--- config.mk ---
export PLATFORM = asap7
export DESIGN_NAME = i2c_slave_ctrl
export DESIGN_NICKNAME = d
export VERILOG_FILES = /design/src/rtl/i2c_globals_pkg.sv /design/src/rtl/i2c_slave_ctrl_pkg.sv /design/src/rtl/i2c_slave_ctrl_bus_cond.sv /design/src/rtl/i2c_slave_ctrl.sv
export SDC_FILE = /design/constraint.sdc
export NUM_CORES = 1
export LEC_CHECK = 0
export ABC_CLOCK_PERIOD_IN_PS = 605
export BUFFER_PORTS_ARGS = -buffer_cell BUFx2_ASAP7_75t_R
export CELL_PAD_IN_SITES_DETAIL_PLACEMENT = 0
export CELL_PAD_IN_SITES_GLOBAL_PLACEMENT = 2
export CORE_UTILIZATION = 44
export CORNER = TC
export CTS_CLUSTER_SIZE = 16
export DETAILED_ROUTE_END_ITERATION = 16
export PLACE_DENSITY_LB_ADDON = 0.2
export SLEW_MARGIN = 20
export SYNTH_ARGS = -nofsm -noshare
export SYNTH_HDL_FRONTEND = slang
export SYNTH_SLANG_ARGS = --single-unit
--- constraint.sdc ---
# times in ps, capacitances in fF
create_clock -name pclk -period 605 [get_ports pclk]
set_input_delay 30.25 -clock pclk [delete_from_list [all_inputs] [get_ports pclk]]
set_output_delay 30.25 -clock pclk [all_outputs]
set_load 3 [all_outputs]
--- src/rtl/i2c_globals_pkg.sv ---
// ---------------------------------------------------------------------------
// i2c_globals_pkg
// Environment-wide I2C constants shared by every agent and responder.
//   NO_OF_SLAVES : number of target-side responders instantiated on the bus.
// ---------------------------------------------------------------------------
package i2c_globals_pkg;

    localparam int NO_OF_SLAVES = 4;

endpackage : i2c_globals_pkg

--- src/rtl/i2c_slave_ctrl_pkg.sv ---
// ---------------------------------------------------------------------------
// i2c_slave_ctrl_pkg
// Types and constants for the I2C target-side controller.
//   i2c_slave_state_e : protocol state machine encoding
//   BYTE_WIDTH        : bits per transferred byte
//   ACK / NACK        : SDA levels of the acknowledge slot
//   SLAVE_IDX_W       : width needed to number one responder instance
// ---------------------------------------------------------------------------
package i2c_slave_ctrl_pkg;

    import i2c_globals_pkg::*;

    localparam int   BYTE_WIDTH  = 8;
    localparam logic ACK         = 1'b0;
    localparam logic NACK        = 1'b1;
    localparam int   SLAVE_IDX_W = (NO_OF_SLAVES > 1) ? $clog2(NO_OF_SLAVES) : 1;

    typedef enum logic [3:0] {
        ST_IDLE      = 4'd0,
        ST_ADDR      = 4'd1,
        ST_ADDR_ACK  = 4'd2,
        ST_PTR       = 4'd3,
        ST_PTR_ACK   = 4'd4,
        ST_WDATA     = 4'd5,
        ST_WDATA_ACK = 4'd6,
        ST_RDATA     = 4'd7,
        ST_RDATA_ACK = 4'd8,
        ST_IGNORE    = 4'd9
    } i2c_slave_state_e;

endpackage : i2c_slave_ctrl_pkg

--- src/rtl/i2c_slave_ctrl_bus_cond.sv ---
// ---------------------------------------------------------------------------
// i2c_bus_cond_detect
// Synchronizes the raw SCL/SDA pins into the pclk domain and derives the
// single-cycle bus events the protocol engine reacts to.
//   pclk, areset      : system clock, synchronous active-high reset
//   scl_i, sda_i      : raw bus levels
//   scl_s, sda_s      : synchronized levels
//   scl_rise/scl_fall : one-cycle SCL edge pulses
//   start_det         : SDA 1->0 while SCL high
//   stop_det          : SDA 0->1 while SCL high
// Events are combinational from the second synchronizer stage and its
// delayed copy, so the engine acts on the third pclk edge after a pin edge.
// ---------------------------------------------------------------------------
module i2c_bus_cond_detect (
    input  logic pclk,
    input  logic areset,
    input  logic scl_i,
    input  logic sda_i,
    output logic scl_s,
    output logic sda_s,
    output logic scl_rise,
    output logic scl_fall,
    output logic start_det,
    output logic stop_det
);

    logic scl_meta_r;
    logic scl_sync_r;
    logic scl_dly_r;
    logic sda_meta_r;
    logic sda_sync_r;
    logic sda_dly_r;

    // Two-flop synchronizers plus a one-cycle delayed copy for edge detection
    always_ff @(posedge pclk) begin
        if (areset) begin
            // An idle bus is high on both lines; resetting high avoids a
            // spurious edge or START right after reset.
            scl_meta_r <= 1'b1;
            scl_sync_r <= 1'b1;
            scl_dly_r  <= 1'b1;
            sda_meta_r <= 1'b1;
            sda_sync_r <= 1'b1;
            sda_dly_r  <= 1'b1;
        end else begin
            scl_meta_r <= scl_i;
            scl_sync_r <= scl_meta_r;
            scl_dly_r  <= scl_sync_r;
            sda_meta_r <= sda_i;
            sda_sync_r <= sda_meta_r;
            sda_dly_r  <= sda_sync_r;
        end
    end

    assign scl_s     = scl_sync_r;
    assign sda_s     = sda_sync_r;
    assign scl_rise  = scl_sync_r & ~scl_dly_r;
    assign scl_fall  = ~scl_sync_r & scl_dly_r;
    // SCL must be high in both samples so an SDA change coinciding with an
    // SCL edge is never mistaken for a bus condition.
    assign start_det = scl_sync_r & scl_dly_r & sda_dly_r & ~sda_sync_r;
    assign stop_det  = scl_sync_r & scl_dly_r & ~sda_dly_r & sda_sync_r;

endmodule : i2c_bus_cond_detect

--- src/rtl/i2c_slave_ctrl.sv ---
// ---------------------------------------------------------------------------
// i2c_slave_ctrl
// I2C target responder with a byte-wide register bank and auto-incrementing
// register pointer. Writes: address, pointer byte, then data bytes stored
// from the pointer upward. Reads return bank bytes from the pointer upward
// until the master NACKs.
//   pclk, areset  : system clock (>= 8x SCL), synchronous active-high reset
//   scl_i, sda_i  : raw bus lines
//   sda_oe        : 1 pulls SDA low, 0 releases it
//   host_rd_addr  : host-side bank read index
//   host_rd_data  : bank[host_rd_addr], combinational
//   wr_pulse      : one-cycle strobe when a data byte is stored
//   wr_index      : bank index stored, valid with wr_pulse
//   busy          : high between START and STOP
//   nack_seen     : one-cycle strobe when the master NACKs a read byte
// ---------------------------------------------------------------------------
module i2c_slave_ctrl
    import i2c_slave_ctrl_pkg::*;
#(
    parameter logic [6:0] SLAVE_ADDRESS = 7'h68,
    parameter int         NO_OF_REGS    = 8,
    parameter logic [7:0] RESET_VALUE   = 8'h00
) (
    input  logic                          pclk,
    input  logic                          areset,
    input  logic                          scl_i,
    input  logic                          sda_i,
    output logic                          sda_oe,
    input  logic [$clog2(NO_OF_REGS)-1:0] host_rd_addr,
    output logic [BYTE_WIDTH-1:0]         host_rd_data,
    output logic                          wr_pulse,
    output logic [$clog2(NO_OF_REGS)-1:0] wr_index,
    output logic                          busy,
    output logic                          nack_seen
);

    localparam int               PTR_W   = $clog2(NO_OF_REGS);
    localparam logic [PTR_W-1:0] PTR_ONE = PTR_W'(1);

    // Bus conditioning outputs
    logic scl_s;
    logic sda_s;
    logic scl_rise_s;
    logic scl_fall_s;
    logic start_det_s;
    logic stop_det_s;

    // Registered state
    i2c_slave_state_e        state_r;
    logic [2:0]              bit_cnt_r;
    logic [BYTE_WIDTH-1:0]   shift_r;
    logic                    byte_done_r;
    logic                    rw_r;
    logic [PTR_W-1:0]        ptr_r;
    logic [BYTE_WIDTH-1:0]   tx_r;
    logic                    sda_oe_r;
    logic                    busy_r;
    logic                    wr_pulse_r;
    logic [PTR_W-1:0]        wr_index_r;
    logic                    nack_seen_r;
    logic [BYTE_WIDTH-1:0]   bank_r [NO_OF_REGS];

    // Next-state values
    i2c_slave_state_e        state_s;
    logic [2:0]              bit_cnt_s;
    logic [BYTE_WIDTH-1:0]   shift_s;
    logic                    byte_done_s;
    logic                    rw_s;
    logic [PTR_W-1:0]        ptr_s;
    logic [BYTE_WIDTH-1:0]   tx_s;
    logic                    sda_oe_s;
    logic                    busy_s;
    logic                    wr_pulse_s;
    logic [PTR_W-1:0]        wr_index_s;
    logic                    nack_seen_s;
    logic                    bank_we_s;

    // Derived strobes
    logic                    rx_sample_s;
    logic                    drive_slot_s;
    logic [BYTE_WIDTH-1:0]   rx_byte_s;

    i2c_bus_cond_detect u_bus_cond (
        .pclk      (pclk),
        .areset    (areset),
        .scl_i     (scl_i),
        .sda_i     (sda_i),
        .scl_s     (scl_s),
        .sda_s     (sda_s),
        .scl_rise  (scl_rise_s),
        .scl_fall  (scl_fall_s),
        .start_det (start_det_s),
        .stop_det  (stop_det_s)
    );

    // byte_done_r blocks further sampling once 8 bits are in, until the ACK
    // slot has been entered on the following SCL fall.
    assign rx_sample_s  = scl_rise_s & ~byte_done_r;
    // SDA may only change while SCL is low
    assign drive_slot_s = scl_fall_s & ~scl_s;
    assign rx_byte_s    = {shift_r[BYTE_WIDTH-2:0], sda_s};

    // Next-state and output decode; bus conditions override bit activity
    always_comb begin
        state_s     = state_r;
        bit_cnt_s   = bit_cnt_r;
        shift_s     = shift_r;
        byte_done_s = byte_done_r;
        rw_s        = rw_r;
        ptr_s       = ptr_r;
        tx_s        = tx_r;
        sda_oe_s    = sda_oe_r;
        busy_s      = busy_r;
        wr_pulse_s  = 1'b0;
        wr_index_s  = wr_index_r;
        nack_seen_s = 1'b0;
        bank_we_s   = 1'b0;

        if (start_det_s) begin
            // Also covers repeated START; the pointer is deliberately kept
            state_s     = ST_ADDR;
            bit_cnt_s   = 3'd7;
            byte_done_s = 1'b0;
            sda_oe_s    = 1'b0;
            busy_s      = 1'b1;
        end else if (stop_det_s) begin
            state_s     = ST_IDLE;
            byte_done_s = 1'b0;
            sda_oe_s    = 1'b0;
            busy_s      = 1'b0;
        end else begin
            case (state_r)
                ST_IDLE, ST_IGNORE: begin
                    sda_oe_s = 1'b0;
                end

                ST_ADDR, ST_PTR, ST_WDATA: begin
                    if (rx_sample_s) begin
                        shift_s = rx_byte_s;
                        if (bit_cnt_r == 3'd0) begin
                            byte_done_s = 1'b1;
                            if (state_r == ST_WDATA) begin
                                bank_we_s  = 1'b1;
                                wr_pulse_s = 1'b1;
                                wr_index_s = ptr_r;
                                ptr_s      = ptr_r + PTR_ONE;
                            end else begin
                                bank_we_s = 1'b0;
                            end
                        end else begin
                            bit_cnt_s = bit_cnt_r - 3'd1;
                        end
                    end else if (drive_slot_s && byte_done_r) begin
                        byte_done_s = 1'b0;
                        case (state_r)
                            ST_ADDR: begin
                                if (shift_r[BYTE_WIDTH-1:1] == SLAVE_ADDRESS) begin
                                    rw_s     = shift_r[0];
                                    sda_oe_s = 1'b1;
                                    state_s  = ST_ADDR_ACK;
                                end else begin
                                    state_s  = ST_IGNORE;
                                end
                            end
                            ST_PTR: begin
                                // Power-of-two depth: truncation is the modulo
                                ptr_s    = shift_r[PTR_W-1:0];
                                sda_oe_s = 1'b1;
                                state_s  = ST_PTR_ACK;
                            end
                            ST_WDATA: begin
                                sda_oe_s = 1'b1;
                                state_s  = ST_WDATA_ACK;
                            end
                            default: begin
                                sda_oe_s = 1'b0;
                                state_s  = ST_IDLE;
                            end
                        endcase
                    end else begin
                        sda_oe_s = sda_oe_r;
                    end
                end

                ST_ADDR_ACK: begin
                    if (drive_slot_s) begin
                        bit_cnt_s   = 3'd7;
                        byte_done_s = 1'b0;
                        if (rw_r == 1'b0) begin
                            sda_oe_s = 1'b0;
                            state_s  = ST_PTR;
                        end else begin
                            tx_s     = bank_r[ptr_r];
                            sda_oe_s = ~bank_r[ptr_r][BYTE_WIDTH-1];
                            state_s  = ST_RDATA;
                        end
                    end else begin
                        sda_oe_s = sda_oe_r;
                    end
                end

                ST_PTR_ACK, ST_WDATA_ACK: begin
                    if (drive_slot_s) begin
                        sda_oe_s    = 1'b0;
                        bit_cnt_s   = 3'd7;
                        byte_done_s = 1'b0;
                        state_s     = ST_WDATA;
                    end else begin
                        sda_oe_s = sda_oe_r;
                    end
                end

                ST_RDATA: begin
                    // bit_cnt_r is the index of the bit currently on the bus
                    if (drive_slot_s) begin
                        if (bit_cnt_r != 3'd0) begin
                            bit_cnt_s = bit_cnt_r - 3'd1;
                            sda_oe_s  = ~tx_r[bit_cnt_r - 3'd1];
                        end else begin
                            sda_oe_s    = 1'b0;
                            byte_done_s = 1'b0;
                            state_s     = ST_RDATA_ACK;
                        end
                    end else begin
                        sda_oe_s = sda_oe_r;
                    end
                end

                ST_RDATA_ACK: begin
                    // byte_done_r marks "master ACKed, next byte pending"
                    if (scl_rise_s && !byte_done_r) begin
                        if (sda_s == ACK) begin
                            ptr_s       = ptr_r + PTR_ONE;
                            byte_done_s = 1'b1;
                        end else begin
                            nack_seen_s = 1'b1;
                            state_s     = ST_IGNORE;
                        end
                    end else if (drive_slot_s && byte_done_r) begin
                        byte_done_s = 1'b0;
                        tx_s        = bank_r[ptr_r];
                        sda_oe_s    = ~bank_r[ptr_r][BYTE_WIDTH-1];
                        bit_cnt_s   = 3'd7;
                        state_s     = ST_RDATA;
                    end else begin
                        sda_oe_s = sda_oe_r;
                    end
                end

                default: begin
                    sda_oe_s = 1'b0;
                    state_s  = ST_IDLE;
                end
            endcase
        end
    end

    // Protocol state and output registers
    always_ff @(posedge pclk) begin
        if (areset) begin
            state_r     <= ST_IDLE;
            bit_cnt_r   <= 3'd7;
            shift_r     <= '0;
            byte_done_r <= 1'b0;
            rw_r        <= 1'b0;
            ptr_r       <= '0;
            tx_r        <= '0;
            sda_oe_r    <= 1'b0;
            busy_r      <= 1'b0;
            wr_pulse_r  <= 1'b0;
            wr_index_r  <= '0;
            nack_seen_r <= 1'b0;
        end else begin
            state_r     <= state_s;
            bit_cnt_r   <= bit_cnt_s;
            shift_r     <= shift_s;
            byte_done_r <= byte_done_s;
            rw_r        <= rw_s;
            ptr_r       <= ptr_s;
            tx_r        <= tx_s;
            sda_oe_r    <= sda_oe_s;
            busy_r      <= busy_s;
            wr_pulse_r  <= wr_pulse_s;
            wr_index_r  <= wr_index_s;
            nack_seen_r <= nack_seen_s;
        end
    end

    // Register bank storage
    always_ff @(posedge pclk) begin
        if (areset) begin
            for (int i = 0; i < NO_OF_REGS; i++) begin
                bank_r[i] <= RESET_VALUE;
            end
        end else if (bank_we_s) begin
            bank_r[ptr_r] <= rx_byte_s;
        end
    end

    assign sda_oe       = sda_oe_r;
    assign busy         = busy_r;
    assign wr_pulse     = wr_pulse_r;
    assign wr_index     = wr_index_r;
    assign nack_seen    = nack_seen_r;
    assign host_rd_data = bank_r[host_rd_addr];

endmodule : i2c_slave_ctrl

==> results of run 1 <==
## placed cells by master (no fill, tap or decap), types with 2 or more instances in the layout
cell type / n
OR4x1: 8
NAND3x1: 2
INVx1: 74
OA211x2: 75
AOI211x1: 3
OA22x2: 2
OA21x2: 16
OR3x1: 111
NOR2x1: 19
CKINVDCx5p33: 3
OR5x1: 4
OA31x2: 2
AND3x1: 22
BUFx4: 9
OR2x2: 8
OAI21x1: 68
AND5x1: 2
AND4x1: 6
BUFx2: 25
AND2x2: 11
AO221x1: 4
AO32x1: 3
AOI21x1: 4
BUFx3: 2
AO21x1: 37
DFFHQNx1: 106
NAND2x1: 95
## cell type report
cell class	instances	area share [%]
multi-input combinational	508	54.7
clock buffer	11	1.33
timing repair buffer	27	2.14
tap	104	3.26
inverter	74	3.48
clock inverter	5	1.53
sequential	107	33.5
## per-layer routing
layer / wire (um) / GRT usage, % / vias up
M4: 168 / 1.70 / 48
M5: 35 / 1.75 / 0
M1: - / - / 2576
M3: 1040 / 19.3 / 435
M2: 938 / 25.2 / 3817
M7: 0 / 0 / -
M6: 0 / 0 / 0
## synthesized netlist by cell type
cell / count
OA21x2: 16
AOI211x1: 3
BUFx4f: 1
NOR2x2: 1
NOR2x1: 19
AND5x1: 2
NAND3x1: 2
AO221x1: 4
OA33x2: 1
DFFHQNx1: 107
BUFx2: 49
OA211x2: 75
AO22x1: 1
AO21x1: 37
OA22x2: 2
OR5x1: 4
OAI21x1: 68
AND3x1: 22
AND4x1: 6
BUFx3: 7
AOI221x1: 1
OR4x1: 8
OA31x2: 2
OR3x1: 111
NAND2x1: 95
AO32x1: 3
AND2x2: 11
BUFx6f: 5
INVx1: 74
AND5x2: 1
MAJx2: 1
OR2x2: 8
AOI21x1: 4
## logic make-up after synthesis
group                    after synthesis  synth area share [%]
AO/OA/AOI/OAI                        217                  27.3
adder cells (fa/ha/maj)                1                 0.145
buffers and inverters                136                  9.14
flip-flops                           107                  34.5
AND/OR/NAND/NOR                      290                  28.9
## power by group through the flow
stage / Combinational (mW) / Clock [mW] / Sequential, mW
2_1_floorplan: 0.122 / 0 / 0.230
3_3_place_gp: 0.114 / 0 / 0.244
3_5_place_dp: 0.114 / 0 / 0.244
4_1_cts: 0.115 / 0.125 / 0.234
5_1_grt: 0.121 / 0.131 / 0.235
6_report: 0.116 / 0.123 / 0.235
## state kept, by name, indices dropped and copies added, names as in the netlist, named ones only
register	cells
bank_r	64
shift_r	8
tx_r	7
state_r	4
bit_cnt_r	3
ptr_r	3
wr_index	3
busy	1
byte_done_r	1
nack_seen	1
rw_r	1
sda_oe	1
u_bus_cond.scl_dly_r	1
u_bus_cond.scl_meta_r	1
u_bus_cond.scl_s	1
u_bus_cond.sda_dly_r	1
u_bus_cond.sda_meta_r	1
u_bus_cond.sda_s	1
wr_pulse	1
## worst max-delay path: stages, from the launching register on
cell and delay, ps:
DFFHQNx1 97, INVx1 61, OR5x1 92, OR3x1 66, OR5x1 86, OAI21x1 23
## worst min path at each step
stage	cells after the start	to	slack [ps]	start
4_1_cts	4	u_bus_cond.sda_meta_r	9	sda_i
3_5_place_dp	1	u_bus_cond.sda_s	47	u_bus_cond.sda_meta_r
2_1_floorplan	1	u_bus_cond.scl_meta_r	40	scl_i
3_3_place_gp	1	u_bus_cond.sda_s	46	u_bus_cond.sda_meta_r
6_report	4	u_bus_cond.sda_meta_r	13	sda_i
5_1_grt	4	u_bus_cond.sda_meta_r	7	sda_i
## what timing repair did
item | 4_1_cts | 5_1_grt
resized for setup | 0 | 0
setup buffers | 0 | 0
hold endpoints to repair | 2 | 0
setup endpoints to repair | 0 | 0
hold buffers | 4 | 0
==> results.py, run 1 <==
metrics = {
    "power_and_ir_drop": {
        "ir_worst_vdd_mv": 1.82,
        "p_int_uw": 314,
        "finalPower_uw": 474,
        "pwr-share-seq_pct": 49.5,
        "p_sw_uw": 160,
        "p_comb_share_pct": 24.5,
        "powerDensity_nw_per_um2": 5090,
        "swShare_pct": 33.8,
        "clockPowerShare_pct": 26.0,
        "power.leakage_nw": 86.4,
    },
    "synth": {
        "yosys.area.top_type": "DFFHQNx1",
        "synth_nets": 758,
        "yosysSeqAreaShare_pct": 34.5,
        "ys_types": 33,
        "syn_avg_cell_area_um2": 0.120,
        "ys_seq_elements": 107,
        "mappedNetlistArea_um2": 90.4,
        "synth_cells": 751,
        "yosys_warnings": 1,
        "yosys.area.top_type_share_pct": 34.5,
        "synth_area_leaders": "DFFHQNx1 (34%), OR3x1 (11%), OA211x2 (9.7%)",
    },
    "final_layout": {
        "fin_cells": 836,
        "final_util_pct": 46.3,
        "num_antenna_cells": 0,
        "final_area_um2": 93.1,
        "area_growth_pct": 2.97,
        "fill_cells": 1065,
        "multi_input_area_um2": 51.0,
        "nets": 734,
        "drive_above_1_share_pct": 22.1,
        "regArea_um2": 31.2,
    },
    "critical_path": {
        "reg2reg_to": "bank_r[2][7]",
        "regToRegSetupSlack_ps": 159,
        "crit_arrival_ps": 499,
        "crit_start": "state_r[3]",
        "critPathRequiredTime_ps": 658,
        "timing.rr.start": "state_r[3]",
        "crit_end": "bank_r[2][7]",
        "path_class": "register to register",
        "worstSetupEndpointType": "register",
        "worstPathMaxFanout": 13,
        "crit_path_start_kind": "register",
        "ff2ff_path_depth": 5,
    },
    "placed_design": {
        "gp_congestion": 0.583,
        "dpl.hpwl_mm": 1.50,
        "placed_area_um2": 90.2,
        "dp.cells": 816,
        "place_ws_ps": 176,
        "numPortBuffers": 21,
    },
    "clock_network": {
        "clock_path_buffers": 2,
        "root_buffer": "BUFx4",
        "clkLatencyLatePin_ps": 70,
        "cts_tree": "done",
        "cts_sinks": 107,
        "clk_pin_slew_ps": 32,
        "numCtsBuffers": 9,
        "cts_max_level": 3,
    },
    "drt": {
        "post-route-drc-count": 0,
        "drt_iter0_drc": 218,
        "drt-total-wl_mm": 2.18,
        "vias": 6876,
        "ant_nets": 0,
        "first_pass_iters": 4,
        "wl_per_cell_um": 2.61,
        "viasPerCell": 8.22,
    },
    "grt": {
        "overflow": 0,
        "grt_usage_pct": 9.89,
        "grt_pass1_vias": 5963,
        "grt_max_degree": 75,
        "grt_pass1_wl_mm": 3.29,
    },
    "timing": {
        "rsz0062_at_grt": "no",
        "maxSlewViolCount": 0,
        "max_freq_mhz": 2240,
        "fin_ws_ps": 159,
        "final-setup-viol-count": 0,
        "hold_viol": 0,
        "finClkSkew_ps": 6.42,
        "worst_pin_slew_ps": 225,
        "tns_ps": 0,
        "fin_crit_ps": 446,
        "whs_ps": 13.2,
        "slew_headroom_pct": 29.8,
        "post-route-period-util_pct": 73.7,
    },
    "die": {
        "die_w_um": 16.3,
        "ios": 22,
        "core_area_um2": 201,
        "rows": 52,
        "die_h_um": 16.3,
        "initial_core_util_pct": 45.0,
        "die_area_um2": 267,
    },
    "job": {
        "cap_violations": 0,
    },
    "hold_path": {
        "hold_class": "input port to register",
    },
    "status": {
        "status": "complete, no violations",
    },
}
No activity file was read; power rests on OpenSTA's default activity.
==> run 2: changes to the inputs <==
- ABC_CLOCK_PERIOD_IN_PS: 605 -> 440
- CORE_UTILIZATION: 44 -> 41
- clock period: 605 -> 440 ps (I/O delays scaled with it)
==> run 2 against run 1 <==
  * Final cell count up 2.5%
  * Largest power group unchanged
  * Via count up 0.17%
  * Maximum frequency up 22%
  * Critical endpoint is now bank_r[2][1]
==> results.py, run 2 (synthesis results as in run 1) <==
metrics = {
    "final_layout": {
        "final_cell_mix": "OR3x1 (111), DFFHQNx1 (106), NAND2x1 (95), OA211x2 (75), INVx1 (74)",
        "area_growth_pct": 4.16,
        "regArea_um2": 31.2,
        "fill_cells": 1141,
        "largest_reg_flops": 64,
        "final_util_pct": 43.7,
        "layout_commonest_cell": "OR3x1",
        "drive_above_1_share_pct": 23.9,
        "reg_top3": "bank_r: 64 flops, shift_r: 8 flops, tx_r: 7 flops",
        "num_antenna_cells": 0,
        "top_register": "bank_r",
        "multi_input_area_um2": 51.0,
        "nets": 751,
    },
    "drt": {
        "post-route-drc-count": 0,
        "ant_nets": 0,
        "drt-total-wl_mm": 2.16,
        "wl_per_cell_um": 2.52,
        "drt_iter0_drc": 159,
        "vias": 6888,
        "first_pass_iters": 4,
        "viasPerCell": 8.04,
    },
    "placed_design": {
        "dpl.hpwl_mm": 1.56,
        "numPortBuffers": 21,
        "gp_congestion": 0.578,
    },
    "power_and_ir_drop": {
        "swShare_pct": 32.5,
        "p_int_uw": 451,
        "power.leakage_nw": 89.7,
        "pwr-share-seq_pct": 47.0,
        "p_comb_share_pct": 25.9,
        "powerDensity_nw_per_um2": 7090,
        "p_sw_uw": 217,
        "ir_worst_vdd_mv": 1.74,
        "clockPowerShare_pct": 27.1,
    },
    "clock_network": {
        "root_buffer": "BUFx4",
        "clkLatencyLatePin_ps": 70,
        "cts_resized": 0,
        "cts_tree": "done",
        "cts_max_level": 3,
        "cts_sinks": 107,
        "clock_path_buffers": 2,
        "numCtsBuffers": 9,
        "clk_pin_slew_ps": 33,
    },
    "die": {
        "core_area_um2": 216,
        "ios": 22,
        "initial_core_util_pct": 41.9,
        "rows": 54,
        "die_h_um": 16.9,
        "die_w_um": 16.9,
        "die_area_um2": 284,
    },
    "status": {
        "status": "complete, no violations",
    },
    "critical_path": {
        "crit_arrival_ps": 419,
        "critPathRequiredTime_ps": 493,
        "timing.rr.start": "state_r[1]",
        "crit_path_start_kind": "register",
        "worstSetupEndpointType": "register",
        "reg2reg_to": "bank_r[2][1]",
        "worstPathMaxFanout": 10,
        "ff2ff_path_depth": 5,
        "regToRegSetupSlack_ps": 74,
        "path_class": "register to register",
    },
    "timing": {
        "final-setup-viol-count": 0,
        "max_freq_mhz": 2730,
        "tns_ps": 0,
        "worst_pin_slew_ps": 180,
        "maxSlewViolCount": 0,
        "hold_viol": 0,
        "post-route-period-util_pct": 83.2,
        "finClkSkew_ps": 6.60,
        "slew_headroom_pct": 43.7,
        "fin_crit_ps": 366,
        "rsz0062_at_grt": "no",
    },
    "grt": {
        "grt_pass1_vias": 6083,
        "grt_pass1_wl_mm": 3.28,
        "overflow": 0,
        "grt_usage_pct": 9.25,
        "grt_max_degree": 40,
    },
    "job": {
        "cap_violations": 0,
    },
    "hold_path": {
        "hold_class": "input port to register",
        "min_from": "sda_i",
        "whs_path_depth": 5,
        "min_to": "u_bus_cond.sda_meta_r",
    },
}
==> run 2: through the flow <==
step,std cells,power [mW],setup slack (ps),hold slack [ps],cell area (um2)
2_1_floorplan,751,0.485,117,32.1,90.4
3_5_place_dp,835,0.498,82.7,47.1,91.7
5_1_grt,857,0.687,61.9,15.5,94.2
3_3_place_gp,835,0.498,86.8,46.4,91.7
4_1_cts,855,0.669,77.1,2.28,94.1
6_report,857,0.668,73.8,20.5,94.2
==> run 2: power by group through the flow <==
stage          Sequential [mW]  Combinational [mW]  Clock [mW]
2_1_floorplan            0.317               0.168           0
3_3_place_gp             0.327               0.171           0
3_5_place_dp             0.327               0.170           0
4_1_cts                  0.314               0.171       0.184
5_1_grt                  0.315               0.180       0.192
6_report                 0.314               0.173       0.181
==> run 2: worst max path at each step <==
stage,slack (ps),from,depth (start not counted),to
after floorplan,117,state_r[1],8,bank_r[5][5]
after global placement,87,state_r[1],5,bank_r[2][2]
after detailed placement,83,state_r[1],5,bank_r[2][2]
after CTS,77,state_r[1],5,bank_r[2][1]
after global routing,62,state_r[1],5,bank_r[2][1]
final,74,state_r[1],5,bank_r[2][1]
==> run 2: metal layers <==
| metal | global-route usage [%] | vias up | share of wire (%) | wire length [um] |
|---|---|---|---|---|
| M1 | - | 2610 | - | - |
| M2 | 22.5 | 3894 | 42 | 898 |
| M3 | 18.8 | 345 | 50 | 1070 |
| M4 | 1.58 | 39 | 7.0 | 152 |
| M5 | 1.91 | 0 | 1.8 | 38 |
| M6 | 0 | 0 | 0 | 0 |
| M7 | 0 | - | 0 | 0 |
==> run 2: worst max-delay path, cell delays in order (launching register included) <==
cell and delay, ps:
DFFHQNx1 93, NOR2x2 34, OR5x1 58, OR3x1 53, OR5x1 87, OAI21x1 23
==> run 2: area by class of cell <==
class / count / share of cell area [%]
timing repair buffer: 44 / 3.79
multi-input combinational: 508 / 54.1
inverter: 74 / 3.44
clock buffer: 11 / 1.66
clock inverter: 5 / 0.526
sequential: 107 / 33.1
tap: 108 / 3.34
==> run 2: what timing repair did <==
item / CTS / global route
setup buffers: 0 / 0
hold buffers: 4 / 2
endpoints found under the hold margin: 2 / 2
